--- src/rtl/riesgos_pkg.sv ---
// rtl/riesgos_pkg.sv - shared types and encodings for the hazard unit
// Purpose: hazard-unit FSM state enum, operand-forwarding select encodings
//          and the width of the load-use bubble down-counter.
// Ports: none (package).
package riesgos_pkg;

  typedef enum logic [1:0] {
    RUN      = 2'd0,
    LU_WAIT  = 2'd1,
    MEM_WAIT = 2'd2
  } estado_e;

  // Operand source select: register file, memory stage, writeback stage.
  localparam logic [1:0] FOR_RF  = 2'b00;
  localparam logic [1:0] FOR_MEM = 2'b10;
  localparam logic [1:0] FOR_WB  = 2'b01;

  // Enough bits to hold LOAD_LAT-1 for LOAD_LAT up to 8.
  localparam int CNT_BITS = 3;

endpackage

--- src/rtl/sel_adelanto.sv ---
// rtl/sel_adelanto.sv - forwarding source select for one execute operand
// Purpose: picks where one execute-stage source operand comes from.
// Ports:
//   src            in  REG_W  source register of the operand in execute
//   rd_mem/esc_mem in  REG_W/1 memory-stage destination and write enable
//   load_mem       in  1      memory-stage instruction is a load
//   rd_wb/esc_wb   in  REG_W/1 writeback destination and write enable
//   sel            out 2      FOR_RF / FOR_MEM / FOR_WB
module sel_adelanto
  import riesgos_pkg::*;
#(
  parameter int REG_W = 5
) (
  input  logic [REG_W-1:0] src,
  input  logic [REG_W-1:0] rd_mem,
  input  logic             esc_mem,
  input  logic             load_mem,
  input  logic [REG_W-1:0] rd_wb,
  input  logic             esc_wb,
  output logic [1:0]       sel
);

  always_comb begin
    sel = FOR_RF;
    // The memory stage holds the most recent value, so it is tested first.
    // A load in the memory stage has no data yet; the load-use stall covers it.
    if (esc_mem && !load_mem && (rd_mem != '0) && (rd_mem == src)) begin
      sel = FOR_MEM;
    end else if (esc_wb && (rd_wb != '0) && (rd_wb == src)) begin
      sel = FOR_WB;
    end
  end

endmodule

--- src/rtl/unidad_riesgos.sv ---
// rtl/unidad_riesgos.sv - pipeline hazard unit: forwarding, stalls, flushes
// Purpose: forwarding selects for the execute operands, load-use and
//          memory-wait stall sequencing, branch flushes, perf counters.
// Ports:
//   clk, reset                         clock, synchronous active-high reset
//   rs_id, rt_id                       decode-stage sources
//   rs_ex, rt_ex                       execute-stage sources
//   rd_ex, esc_ex, load_ex             execute destination / write / load
//   rd_mem, esc_mem, load_mem          memory destination / write / load
//   rd_wb, esc_wb                      writeback destination / write
//   branch_ex, mem_busy                taken branch in execute, dmem not ready
//   for_a, for_b                       operand source selects
//   stall_if/id/ex/mem                 hold pipeline registers
//   flush_ifid, bubble_idex/memwb      insert NOPs
//   stall_cnt, flush_cnt               saturating performance counters
module unidad_riesgos
  import riesgos_pkg::*;
#(
  parameter int REG_W    = 5,
  parameter int LOAD_LAT = 1,
  parameter int CNT_W    = 16
) (
  input  logic             clk,
  input  logic             reset,
  input  logic [REG_W-1:0] rs_id,
  input  logic [REG_W-1:0] rt_id,
  input  logic [REG_W-1:0] rs_ex,
  input  logic [REG_W-1:0] rt_ex,
  input  logic [REG_W-1:0] rd_ex,
  input  logic             esc_ex,
  input  logic             load_ex,
  input  logic [REG_W-1:0] rd_mem,
  input  logic             esc_mem,
  input  logic             load_mem,
  input  logic [REG_W-1:0] rd_wb,
  input  logic             esc_wb,
  input  logic             branch_ex,
  input  logic             mem_busy,
  output logic [1:0]       for_a,
  output logic [1:0]       for_b,
  output logic             stall_if,
  output logic             stall_id,
  output logic             stall_ex,
  output logic             stall_mem,
  output logic             flush_ifid,
  output logic             bubble_idex,
  output logic             bubble_memwb,
  output logic [CNT_W-1:0] stall_cnt,
  output logic [CNT_W-1:0] flush_cnt
);

  // Bubbles still owed after the one issued in the detecting RUN cycle.
  localparam logic [CNT_BITS-1:0] LU_INIT = CNT_BITS'(LOAD_LAT - 1);

  estado_e             state_q, state_d;
  logic [CNT_BITS-1:0] cnt_q, cnt_d;
  logic [CNT_W-1:0]    stall_cnt_q, stall_cnt_d;
  logic [CNT_W-1:0]    flush_cnt_q, flush_cnt_d;
  logic [1:0]          sel_a, sel_b;
  logic                lu_det;

  sel_adelanto #(.REG_W(REG_W)) u_sel_a (
    .src      (rs_ex),
    .rd_mem   (rd_mem),
    .esc_mem  (esc_mem),
    .load_mem (load_mem),
    .rd_wb    (rd_wb),
    .esc_wb   (esc_wb),
    .sel      (sel_a)
  );

  sel_adelanto #(.REG_W(REG_W)) u_sel_b (
    .src      (rt_ex),
    .rd_mem   (rd_mem),
    .esc_mem  (esc_mem),
    .load_mem (load_mem),
    .rd_wb    (rd_wb),
    .esc_wb   (esc_wb),
    .sel      (sel_b)
  );

  assign for_a = reset ? FOR_RF : sel_a;
  assign for_b = reset ? FOR_RF : sel_b;

  assign lu_det = load_ex && esc_ex && (rd_ex != '0) &&
                  ((rd_ex == rs_id) || (rd_ex == rt_id));

  always_comb begin
    state_d      = state_q;
    cnt_d        = cnt_q;
    stall_if     = 1'b0;
    stall_id     = 1'b0;
    stall_ex     = 1'b0;
    stall_mem    = 1'b0;
    flush_ifid   = 1'b0;
    bubble_idex  = 1'b0;
    bubble_memwb = 1'b0;

    case (state_q)
      RUN: begin
        if (mem_busy) begin
          {stall_if, stall_id, stall_ex, stall_mem, bubble_memwb} = '1;
          state_d = MEM_WAIT;
        end else if (branch_ex) begin
          // The wrong-path instruction in decode is squashed, so any
          // load-use hazard it carries is moot.
          flush_ifid  = 1'b1;
          bubble_idex = 1'b1;
        end else if (lu_det) begin
          stall_if    = 1'b1;
          stall_id    = 1'b1;
          bubble_idex = 1'b1;
          if (LOAD_LAT > 1) begin
            state_d = LU_WAIT;
            cnt_d   = LU_INIT;
          end
        end
      end

      LU_WAIT: begin
        if (mem_busy) begin
          // Bubble count is frozen while memory holds the whole pipe.
          {stall_if, stall_id, stall_ex, stall_mem, bubble_memwb} = '1;
          state_d = MEM_WAIT;
        end else if (branch_ex) begin
          flush_ifid  = 1'b1;
          bubble_idex = 1'b1;
          state_d     = RUN;
          cnt_d       = '0;
        end else begin
          stall_if    = 1'b1;
          stall_id    = 1'b1;
          bubble_idex = 1'b1;
          if (cnt_q <= CNT_BITS'(1)) begin
            state_d = RUN;
            cnt_d   = '0;
          end else begin
            cnt_d = cnt_q - CNT_BITS'(1);
          end
        end
      end

      MEM_WAIT: begin
        // A branch in execute is held in place by stall_ex and is acted on
        // once the memory wait is over.
        if (mem_busy) begin
          {stall_if, stall_id, stall_ex, stall_mem, bubble_memwb} = '1;
        end else begin
          state_d = (cnt_q != '0) ? LU_WAIT : RUN;
        end
      end

      default: begin
        state_d = RUN;
        cnt_d   = '0;
      end
    endcase

    if (reset) begin
      stall_if     = 1'b0;
      stall_id     = 1'b0;
      stall_ex     = 1'b0;
      stall_mem    = 1'b0;
      flush_ifid   = 1'b0;
      bubble_idex  = 1'b0;
      bubble_memwb = 1'b0;
    end

    stall_cnt_d = stall_cnt_q;
    if (stall_id && (stall_cnt_q != '1)) begin
      stall_cnt_d = stall_cnt_q + CNT_W'(1);
    end
    flush_cnt_d = flush_cnt_q;
    if (flush_ifid && (flush_cnt_q != '1)) begin
      flush_cnt_d = flush_cnt_q + CNT_W'(1);
    end
  end

  always_ff @(posedge clk) begin
    if (reset) begin
      state_q     <= RUN;
      cnt_q       <= '0;
      stall_cnt_q <= '0;
      flush_cnt_q <= '0;
    end else begin
      state_q     <= state_d;
      cnt_q       <= cnt_d;
      stall_cnt_q <= stall_cnt_d;
      flush_cnt_q <= flush_cnt_d;
    end
  end

  assign stall_cnt = stall_cnt_q;
  assign flush_cnt = flush_cnt_q;

endmodule

--- config.mk ---
export PLATFORM = asap7
export DESIGN_NAME = unidad_riesgos
export DESIGN_NICKNAME = d
export VERILOG_FILES = /design/src/rtl/riesgos_pkg.sv /design/src/rtl/sel_adelanto.sv /design/src/rtl/unidad_riesgos.sv
export SDC_FILE = /design/constraint.sdc
export NUM_CORES = 1
export LEC_CHECK = 0
export BUFFER_PORTS_ARGS = -buffer_cell BUFx2_ASAP7_75t_R
export CAP_MARGIN = 20
export CORE_ASPECT_RATIO = 0.7
export CORE_MARGIN = 2
export CORE_UTILIZATION = 57
export CORNER = WC
export CTS_CLUSTER_SIZE = 30
export DETAILED_ROUTE_END_ITERATION = 7
export PLACE_DENSITY = 0.86
export SYNTH_ARGS = -nofsm -noshare
export SYNTH_HDL_FRONTEND = slang
export SYNTH_SLANG_ARGS = --single-unit
--- constraint.sdc ---
# times in ps, capacitances in fF
create_clock -name clk -period 830 [get_ports clk]
set_input_delay 166 -clock clk [delete_from_list [all_inputs] [get_ports clk]]
set_output_delay 166 -clock clk [all_outputs]
set_load 5 [all_outputs]
==> impl_metrics.py, run 1 <==
metrics = {
    "run_status": {
        "status": "complete, no violations",
    },
    "cts": {
        "insertion_delay_ps": 80,
        "cts.reportedPaths.clkPinSlew_ps": 53,
        "ctsLongestPathBuffers": 2,
        "cts_made_buffers": 5,
        "cts_sinks": 37,
        "cts_setup_buffers": 0,
        "tritoncts": "built",
        "cts_hold_buf": 0,
        "post_cts_resized": 0,
        "cts_max_level": 2,
        "clock-root-buffer": "BUFx2",
    },
    "placement": {
        "portBuffers": 86,
        "place_hpwl_um": 694,
        "gp_congestion": 0.567,
        "dpl-instance-area_um2": 41.6,
    },
    "floorplan": {
        "die_area_um2": 142,
        "ios": 87,
        "num_rows": 23,
        "core_um2": 58.0,
        "initial_core_util": 0.612,
        "die_h_um": 10.6,
        "die_x_um": 13.4,
    },
    "timing": {
        "fin_setup_tns_ps": 0,
        "fmax_ghz": 1.45,
        "max_slew_margin": 0.588,
        "hold_slack_ps": 84.5,
        "fin_skew_ps": 8.62,
        "rsz0062_at_grt": "no",
        "fin_crit_ps": 692,
        "setup_viol": 0,
        "slew_viol_final": 0,
        "tightest_slew_ps": 132,
        "min_period_over_period": 0.833,
        "finalHoldViolations": 0,
    },
    "pwr": {
        "seq_power_share": 0.531,
        "p_sw_frac": 0.264,
        "power_frac_comb": 0.200,
        "p_int_w": 0.0000579,
        "power_leakage_nw": 547,
        "power_density_mw_per_mm2": 1880,
        "vdd_drop_max_mv": 1.06,
        "power_w": 0.0000793,
        "power.share.clock": 0.270,
        "power.switching_w": 0.0000209,
    },
    "worst_setup_path": {
        "cp.arrival_ps": 526,
        "cpMostUsedCell": "BUFx2",
        "worst-path-stages": 8,
        "critPathMaxStageDelay_ps": 81,
        "critical_path_class": "input port to output port",
        "cp_max_fo": 25,
        "critPathLaunchType": "input port",
        "cp_cell_sequence": "BUFx2 -> INVx1 -> BUFx2 -> NAND2x1 -> AO22x1 -> AO21x1 -> INVx1 -> BUFx2",
        "cp_top_family": "buffers and inverters",
        "cp-end-kind": "output port",
        "worst_ep_required_time_ps": 664,
        "path_buf_inv": 5,
        "r2r_cells": 6,
        "critical_path.slowest_cell": "BUFx2",
    },
    "cells_and_area": {
        "final_area_um2": 42.3,
        "nets": 410,
        "drive_above_1_share": 0.444,
        "antenna_cells": 0,
        "area_delta_synth_final_pct": 19.0,
        "layout_commonest_cell": "BUFx2",
        "final_cell_mix": "BUFx2 (94), INVx1 (46), DFFHQNx1 (37)",
    },
    "routing": {
        "dr.pass1.iters": 4,
        "drtIter0Drc": 117,
        "wl_um": 802,
        "avgRoutedWirePerCell_um": 1.94,
        "vias_per_cell": 6.71,
        "ant_nets": 0,
        "dr_wl_m4_um": 91,
        "vias": 2772,
        "wl_m3_um": 333,
        "wl_m2_um": 294,
        "drc_errors": 0,
    },
    "global_routing": {
        "grt_overflow": 0,
        "grt_pass1_vias": 2512,
        "grt_pass1_wl_mm": 1.25,
        "grt_max_degree": 26,
        "grtUsageTotal": 0.0680,
    },
    "synth": {
        "syn_area_um2": 35.5,
        "synth_seq_area_share": 0.304,
        "yosys.area_share.adder": 0,
        "ys_ff_latch": 37,
        "synthSimpleGateAreaFrac": 0.294,
        "synth_area_per_cell_um2": 0.123,
        "synth_comb_area_leader": "simple AND/OR/NAND/NOR gates",
        "synthCells": 288,
        "synth_cell_types": 32,
        "yosys.area_share.xor_xnor": 0.163,
        "synth_nets": 332,
        "yosysWarnings": 1,
        "synth_compound_area_frac": 0.137,
    },
    "hold_path": {
        "min-delay-path-class": "flop to flop",
        "hold_path_depth": 1,
    },
    "run": {
        "max_cap_violations": 0,
    },
}
## Yosys cell counts (all sizes together)
cell type	number	share of area
INV	46	0.057
DFFHQN	37	0.30
XNOR2	26	0.12
AND3	21	0.052
OR3	18	0.044
BUF	17	0.046
NAND2	17	0.042
AO21	13	0.032
OR4	11	0.032
NOR2	10	0.025
XOR2	10	0.045
AND2	9	0.022
OA211	7	0.023
AND4	6	0.017
AOI21	6	0.020
OAI21	6	0.020
OR5	6	0.020
OA21	5	0.014
OR2	5	0.012
AND5	3	0.0099
AOI211	2	0.0099
NAND3	2	0.013
AO22	1	0.0037
NOR3	1	0.0045
OA221	1	0.0066
OA22	1	0.0041
OAI22	1	0.0041
## worst paths after layout
kind	from	endpoint	slack [ps]
max	reset	stall_id	138
min	stall_cnt[15]	stall_cnt[15]	84
max reg2reg	stall_cnt[2]	stall_cnt[9]	256
min reg2reg	stall_cnt[15]	stall_cnt[15]	84
## cell families after synthesis
group | count (synthesis)
AOI/OAI and AO/OA | 43
xor gates and xnor gates | 36
buffers and inverters | 63
DFF | 37
and+or+nand+nor | 109
## final cells by class
cell class              count  area [um^2]
clock buffers               7        0.554
clock inverters             1       0.0729
fillers                   318         15.8
inverters                  46         2.01
multi-input cells         188         21.1
flip-flops and latches     37         10.8
well taps                  46         1.34
repair buffers             88         6.42
## layer usage
layer | track usage | part of all wire | up-vias
M1 | - | - | 1115
M2 | 0.149 | 0.37 | 1357
M3 | 0.124 | 0.42 | 226
M4 | 0.0272 | 0.11 | 74
M5 | 0.0328 | 0.10 | 0
M6 | 0 | 0 | 0
M7 | 0 | 0 | -
## registers in the layout (all words and copies together), names as in the netlist
register / cells
flush_cnt: 16
stall_cnt: 16
cnt_q: 3
state_q: 2
## power by group through the flow
stage	registers, W	clock network [W]	logic, W
final	0.0000421	0.0000214	0.0000158
after global routing	0.0000421	0.0000229	0.0000165
after CTS	0.0000421	0.0000215	0.0000158
after detailed placement	0.0000439	0	0.0000158
after global placement	0.0000439	0	0.0000157
after floorplan	0.0000438	0	0.0000114
## metrics by stage
stage	worst slack, ps	cells	utilization
floorplan	212	288	-
detailed placement	138	405	0.718
CTS	137	413	0.728
finish	138	413	0.728
global placement	143	405	0.718
global route	116	413	0.728
Power figures use the tool's default switching activity.
==> run 2, diff against run 1 <==
--- a/config.mk
+++ b/config.mk
@@ -9,11 +9,11 @@
 export CAP_MARGIN = 20
 export CORE_ASPECT_RATIO = 0.7
 export CORE_MARGIN = 2
-export CORE_UTILIZATION = 57
+export CORE_UTILIZATION = 53
 export CORNER = WC
 export CTS_CLUSTER_SIZE = 30
 export DETAILED_ROUTE_END_ITERATION = 7
-export PLACE_DENSITY = 0.86
+export PLACE_DENSITY = 0.81
 export SYNTH_ARGS = -nofsm -noshare
 export SYNTH_HDL_FRONTEND = slang
 export SYNTH_SLANG_ARGS = --single-unit
==> constraint.sdc (replaced) <==
# times in ps, capacitances in fF
create_clock -name clk -period 660 [get_ports clk]
set_input_delay 132 -clock clk [delete_from_list [all_inputs] [get_ports clk]]
set_output_delay 132 -clock clk [all_outputs]
set_load 5 [all_outputs]
==> impl_metrics.py, run 2 (synthesis results as in run 1) <==
metrics = {
    "cts": {
        "cts_made_buffers": 5,
        "insertion_delay_ps": 78,
        "clock-root-buffer": "BUFx2",
        "ctsLongestPathBuffers": 2,
        "cts_setup_buffers": 0,
        "tritoncts": "built",
        "cts_hold_buf": 0,
        "cts_sinks": 37,
        "cts_max_level": 2,
        "post_cts_resized": 0,
        "cts.reportedPaths.clkPinSlew_ps": 51,
    },
    "routing": {
        "vias": 2862,
        "drc_errors": 0,
        "dr.pass1.iters": 2,
        "drtIter0Drc": 79,
        "vias_per_cell": 6.90,
        "ant_nets": 0,
        "avgRoutedWirePerCell_um": 1.98,
        "wl_um": 820,
    },
    "pwr": {
        "power.switching_w": 0.0000256,
        "power_density_mw_per_mm2": 2330,
        "power.share.clock": 0.262,
        "power_leakage_nw": 546,
        "p_sw_frac": 0.260,
        "vdd_drop_max_mv": 1.02,
        "p_int_w": 0.0000724,
        "power_frac_comb": 0.201,
        "seq_power_share": 0.537,
    },
    "floorplan": {
        "ios": 87,
        "num_rows": 24,
        "core_um2": 63.0,
        "die_x_um": 13.8,
        "initial_core_util": 0.564,
        "die_area_um2": 150,
        "die_h_um": 10.8,
    },
    "cells_and_area": {
        "drive_above_1_share": 0.444,
        "final_cell_mix": "BUFx2 (96), INVx1 (46), DFFHQNx1 (37)",
        "nets": 410,
        "area_delta_synth_final_pct": 19.0,
        "finish.utilization": 0.671,
        "antenna_cells": 0,
        "layout_commonest_cell": "BUFx2",
    },
    "run": {
        "max_cap_violations": 0,
    },
    "timing": {
        "fin_setup_tns_ps": 0,
        "max_slew_margin": 0.558,
        "finalHoldViolations": 0,
        "tightest_slew_ps": 141,
        "min_period_over_period": 0.888,
        "fin_crit_ps": 586,
        "slew_viol_final": 0,
        "fin_skew_ps": 6.85,
        "fmax_ghz": 1.71,
        "setup_viol": 0,
        "rsz0062_at_grt": "no",
    },
    "worst_setup_path": {
        "worst_ep_required_time_ps": 528,
        "critPathLaunchType": "flop",
        "cpMostUsedCell": "INVx1",
        "cp.arrival_ps": 454,
        "critical_path.slowest_cell": "DFFHQNx1",
        "cp_top_family": "flip-flops",
        "critPathMaxStageDelay_ps": 124,
        "cp_cell_sequence": "INVx1 -> OR3x1 -> AO22x1 -> AO21x1 -> INVx1 -> BUFx2",
        "path_buf_inv": 3,
        "cp-end-kind": "output port",
        "cp_max_fo": 9,
        "critical_path_class": "flop to output port",
    },
    "run_status": {
        "status": "complete, no violations",
    },
    "hold_path": {
        "min-delay-path-class": "input port to flop",
    },
    "placement": {
        "gp_congestion": 0.555,
        "portBuffers": 86,
        "place_hpwl_um": 698,
    },
    "global_routing": {
        "grt_pass1_vias": 2656,
        "grt_max_degree": 28,
        "grtUsageTotal": 0.0647,
        "grt_pass1_wl_mm": 1.28,
        "grt_overflow": 0,
    },
}
-- run 2: cell count changes in the layout (fill, tap and decap cells not counted) --
cell	before	now
BUFx4f	1	0
BUFx2	94	96
INVx3	1	0
-- run 2: layout make-up --
| type | instances | area, um^2 |
|---|---|---|
| tap | 48 | 1.40 |
| fill | 375 | 20.7 |
| sequential | 37 | 10.8 |
| multi-input combinational | 188 | 21.1 |
| timing repair buffer | 88 | 6.42 |
| clock buffer | 8 | 0.583 |
| inverter | 46 | 2.01 |
-- run 2: through the flow --
step	setup slack [ps]	total power [W]	hold slack, ps	instances	cell area (um^2)
after floorplan	110	0.0000692	80.9	288	35.5
after global routing	55.8	0.000101	67.1	415	42.3
final	73.6	0.0000986	72.0	415	42.3
after detailed placement	97.2	0.0000751	85.4	407	41.7
after global placement	110	0.0000749	83.7	407	41.7
after CTS	76.2	0.0000988	71.5	415	42.3
-- run 2: power groups by stage --
stage,logic [W],registers [W],clock network [W]
2_1_floorplan,0.0000142,0.0000550,0
3_3_place_gp,0.0000197,0.0000552,0
3_5_place_dp,0.0000199,0.0000552,0
4_1_cts,0.0000199,0.0000529,0.0000259
5_1_grt,0.0000207,0.0000530,0.0000276
6_report,0.0000198,0.0000529,0.0000258
-- run 2: path summary, 6_finish.rpt --
kind                                      end  depth (start not counted)  slack, ps     startpoint
worst min-delay path               state_q[0]                          2         72       mem_busy
worst max-delay path                 stall_if                          6         74     state_q[1]
worst min register to register  flush_cnt[15]                          1         86  flush_cnt[15]
worst max register to register   stall_cnt[9]                          6         87   stall_cnt[0]
-- run 2: routing by layer --
metal / part of all wire / track usage / routed length, um / vias up
M2: 0.37 / 0.138 / 307 / 1455
M1: - / - / - / 1115
M5: 0.087 / 0.0329 / 71 / 0
M3: 0.44 / 0.119 / 359 / 213
M6: 0 / 0 / 0 / 0
M7: 0 / 0 / 0 / -
M4: 0.10 / 0.0270 / 82 / 79
==> run 3, diff against run 2 <==
--- a/config.mk
+++ b/config.mk
@@ -8,12 +8,12 @@
 export BUFFER_PORTS_ARGS = -buffer_cell BUFx2_ASAP7_75t_R
 export CAP_MARGIN = 20
 export CORE_ASPECT_RATIO = 0.7
-export CORE_MARGIN = 2
-export CORE_UTILIZATION = 53
+export CORE_MARGIN = 1
+export CORE_UTILIZATION = 40
 export CORNER = WC
 export CTS_CLUSTER_SIZE = 30
 export DETAILED_ROUTE_END_ITERATION = 7
-export PLACE_DENSITY = 0.81
+export PLACE_DENSITY = 0.66
 export SYNTH_ARGS = -nofsm -noshare
 export SYNTH_HDL_FRONTEND = slang
 export SYNTH_SLANG_ARGS = --single-unit
==> impl_metrics.py, run 3 (synthesis results as in run 1) <==
metrics = {
    "run_status": {
        "status": "complete, no violations",
    },
    "routing": {
        "vias": 2731,
        "wl_um": 720,
        "vias_per_cell": 6.46,
        "drtIter0Drc": 52,
        "dr.pass1.iters": 3,
        "ant_nets": 0,
        "drc_errors": 0,
        "avgRoutedWirePerCell_um": 1.70,
    },
    "global_routing": {
        "grt_overflow": 0,
        "grt_pass1_vias": 2622,
        "grt_util_m2": 0.157,
        "top_usage_layer": "M2",
        "grt_pass1_wl_mm": 1.16,
        "grtUsageTotal": 0.0674,
        "use_m4": 0.0273,
        "grtUsagem3": 0.114,
        "grt_max_degree": 20,
    },
    "timing": {
        "tightest_slew_ps": 136,
        "max_slew_margin": 0.576,
        "fin_skew_ps": 4.79,
        "fin_setup_tns_ps": 0,
        "finalHoldViolations": 0,
        "fmax_ghz": 1.72,
        "fin_crit_ps": 581,
        "min_period_over_period": 0.880,
        "slew_viol_final": 0,
        "rsz0062_at_grt": "no",
        "setup_viol": 0,
    },
    "pwr": {
        "power_leakage_nw": 551,
        "power_density_mw_per_mm2": 2420,
        "vdd_drop_max_mv": 1.44,
    },
    "run": {
        "max_cap_violations": 0,
    },
    "cells_and_area": {
        "fillers": 459,
        "antenna_cells": 0,
        "drive_above_1_share": 0.444,
        "layout_commonest_cell": "BUFx2",
        "final_cell_mix": "BUFx2 (90), INVx1 (46), DFFHQNx1 (37)",
        "nets": 411,
        "ff_latch_area_um2": 10.8,
        "multi_input_area_um2": 21.1,
        "finish.utilization": 0.503,
        "final_area_um2": 42.7,
        "area_delta_synth_final_pct": 20.2,
    },
    "cts": {
        "cts_hold_buf": 0,
        "ctsLongestPathBuffers": 2,
        "clock-root-buffer": "BUFx4",
        "cts_sinks": 37,
        "post_cts_resized": 0,
        "cts_setup_buffers": 0,
        "tritoncts": "built",
        "cts.reportedPaths.clkPinSlew_ps": 33,
        "insertion_delay_ps": 79,
        "cts_max_level": 2,
        "cts_made_buffers": 5,
    },
    "worst_setup_path": {
        "cp-end-kind": "output port",
        "r2r-start": "stall_cnt[0]",
        "critPathLaunchType": "flop",
        "critPathMaxStageDelay_ps": 119,
        "worst_r2r_endpoint": "stall_cnt[10]",
        "critical_path_class": "flop to output port",
        "cp_cell_sequence": "INVx1 -> OR3x1 -> AO22x1 -> AO21x1 -> INVx1 -> BUFx2",
        "cpMostUsedCell": "INVx1",
        "worst_ep_required_time_ps": 528,
        "r2r_slack_ps": 89,
        "r2r_cells": 6,
        "cp.arrival_ps": 449,
        "cp_max_fo": 9,
        "critical_path.slowest_cell": "DFFHQNx1",
    },
    "floorplan": {
        "die_area_um2": 131,
        "ios": 87,
        "die_x_um": 13.3,
        "initial_core_util": 0.418,
        "num_rows": 28,
        "die_h_um": 9.88,
        "core_um2": 84.9,
    },
    "hold_path": {
        "min_to": "state_q[0]",
        "hp-start": "mem_busy",
        "hold_path_depth": 2,
        "min-delay-path-class": "input port to flop",
    },
    "placement": {
        "gp_congestion": 0.520,
        "portBuffers": 86,
        "place_hpwl_um": 602,
        "dpl-instance-area_um2": 42.0,
    },
}
run 3: changes by cell type in the layout (fill, tap and decap cells not counted):
cell    before  now
BUFx4        0    5
BUFx4f       0    1
BUFx2       96   90
run 3: cell type report:
type,count,area share
sequential,37,0.253
timing repair buffer,89,0.152
inverter,46,0.0471
multi-input combinational,188,0.494
clock buffer,7,0.0164
tap,56,0.0383
run 3: how the worst max path moves through the flow:
stage,endpoint,from
global placement,stall_cnt[9],stall_cnt[0]
global route,stall_id,state_q[1]
finish,stall_id,state_q[1]
floorplan,stall_if,rd_ex[1]
CTS,stall_if,state_q[1]
detailed placement,stall_cnt[9],stall_cnt[0]
run 3: per-stage QoR:
stage          total power (W)  cells  hold slack, ps  setup WS [ps]
2_1_floorplan        0.0000692    288            80.9            110
3_3_place_gp         0.0000750    416            84.0           92.3
3_5_place_dp         0.0000750    416            84.1           92.7
4_1_cts               0.000104    423            77.0           79.5
5_1_grt               0.000107    423            76.5           58.1
6_report              0.000103    423            79.0           79.1
run 3: where the power goes:
| part | internal [W] | switching (W) | leakage, nW |
|---|---|---|---|
| logic | 0.0000107 | 0.00000861 | 446 |
| clock network | 0.0000140 | 0.0000163 | 11.1 |
| registers | 0.0000525 | 0.000000566 | 93.4 |
run 3: per-layer routing:
metal  up-vias  routed length [um]
M1        1116                   -
M2        1356                 303
M3         184                 287
M4          75                  59
M5           0                  70
M6           0                   0
M7           -                   0
run 3: worst max-delay path: cells and delay by family, from the launching register on:
kind | cells | cell delay, ps
simple gates | 1 | 50
buf+inv | 3 | 114
compound gates | 2 | 86
flops | 1 | 119
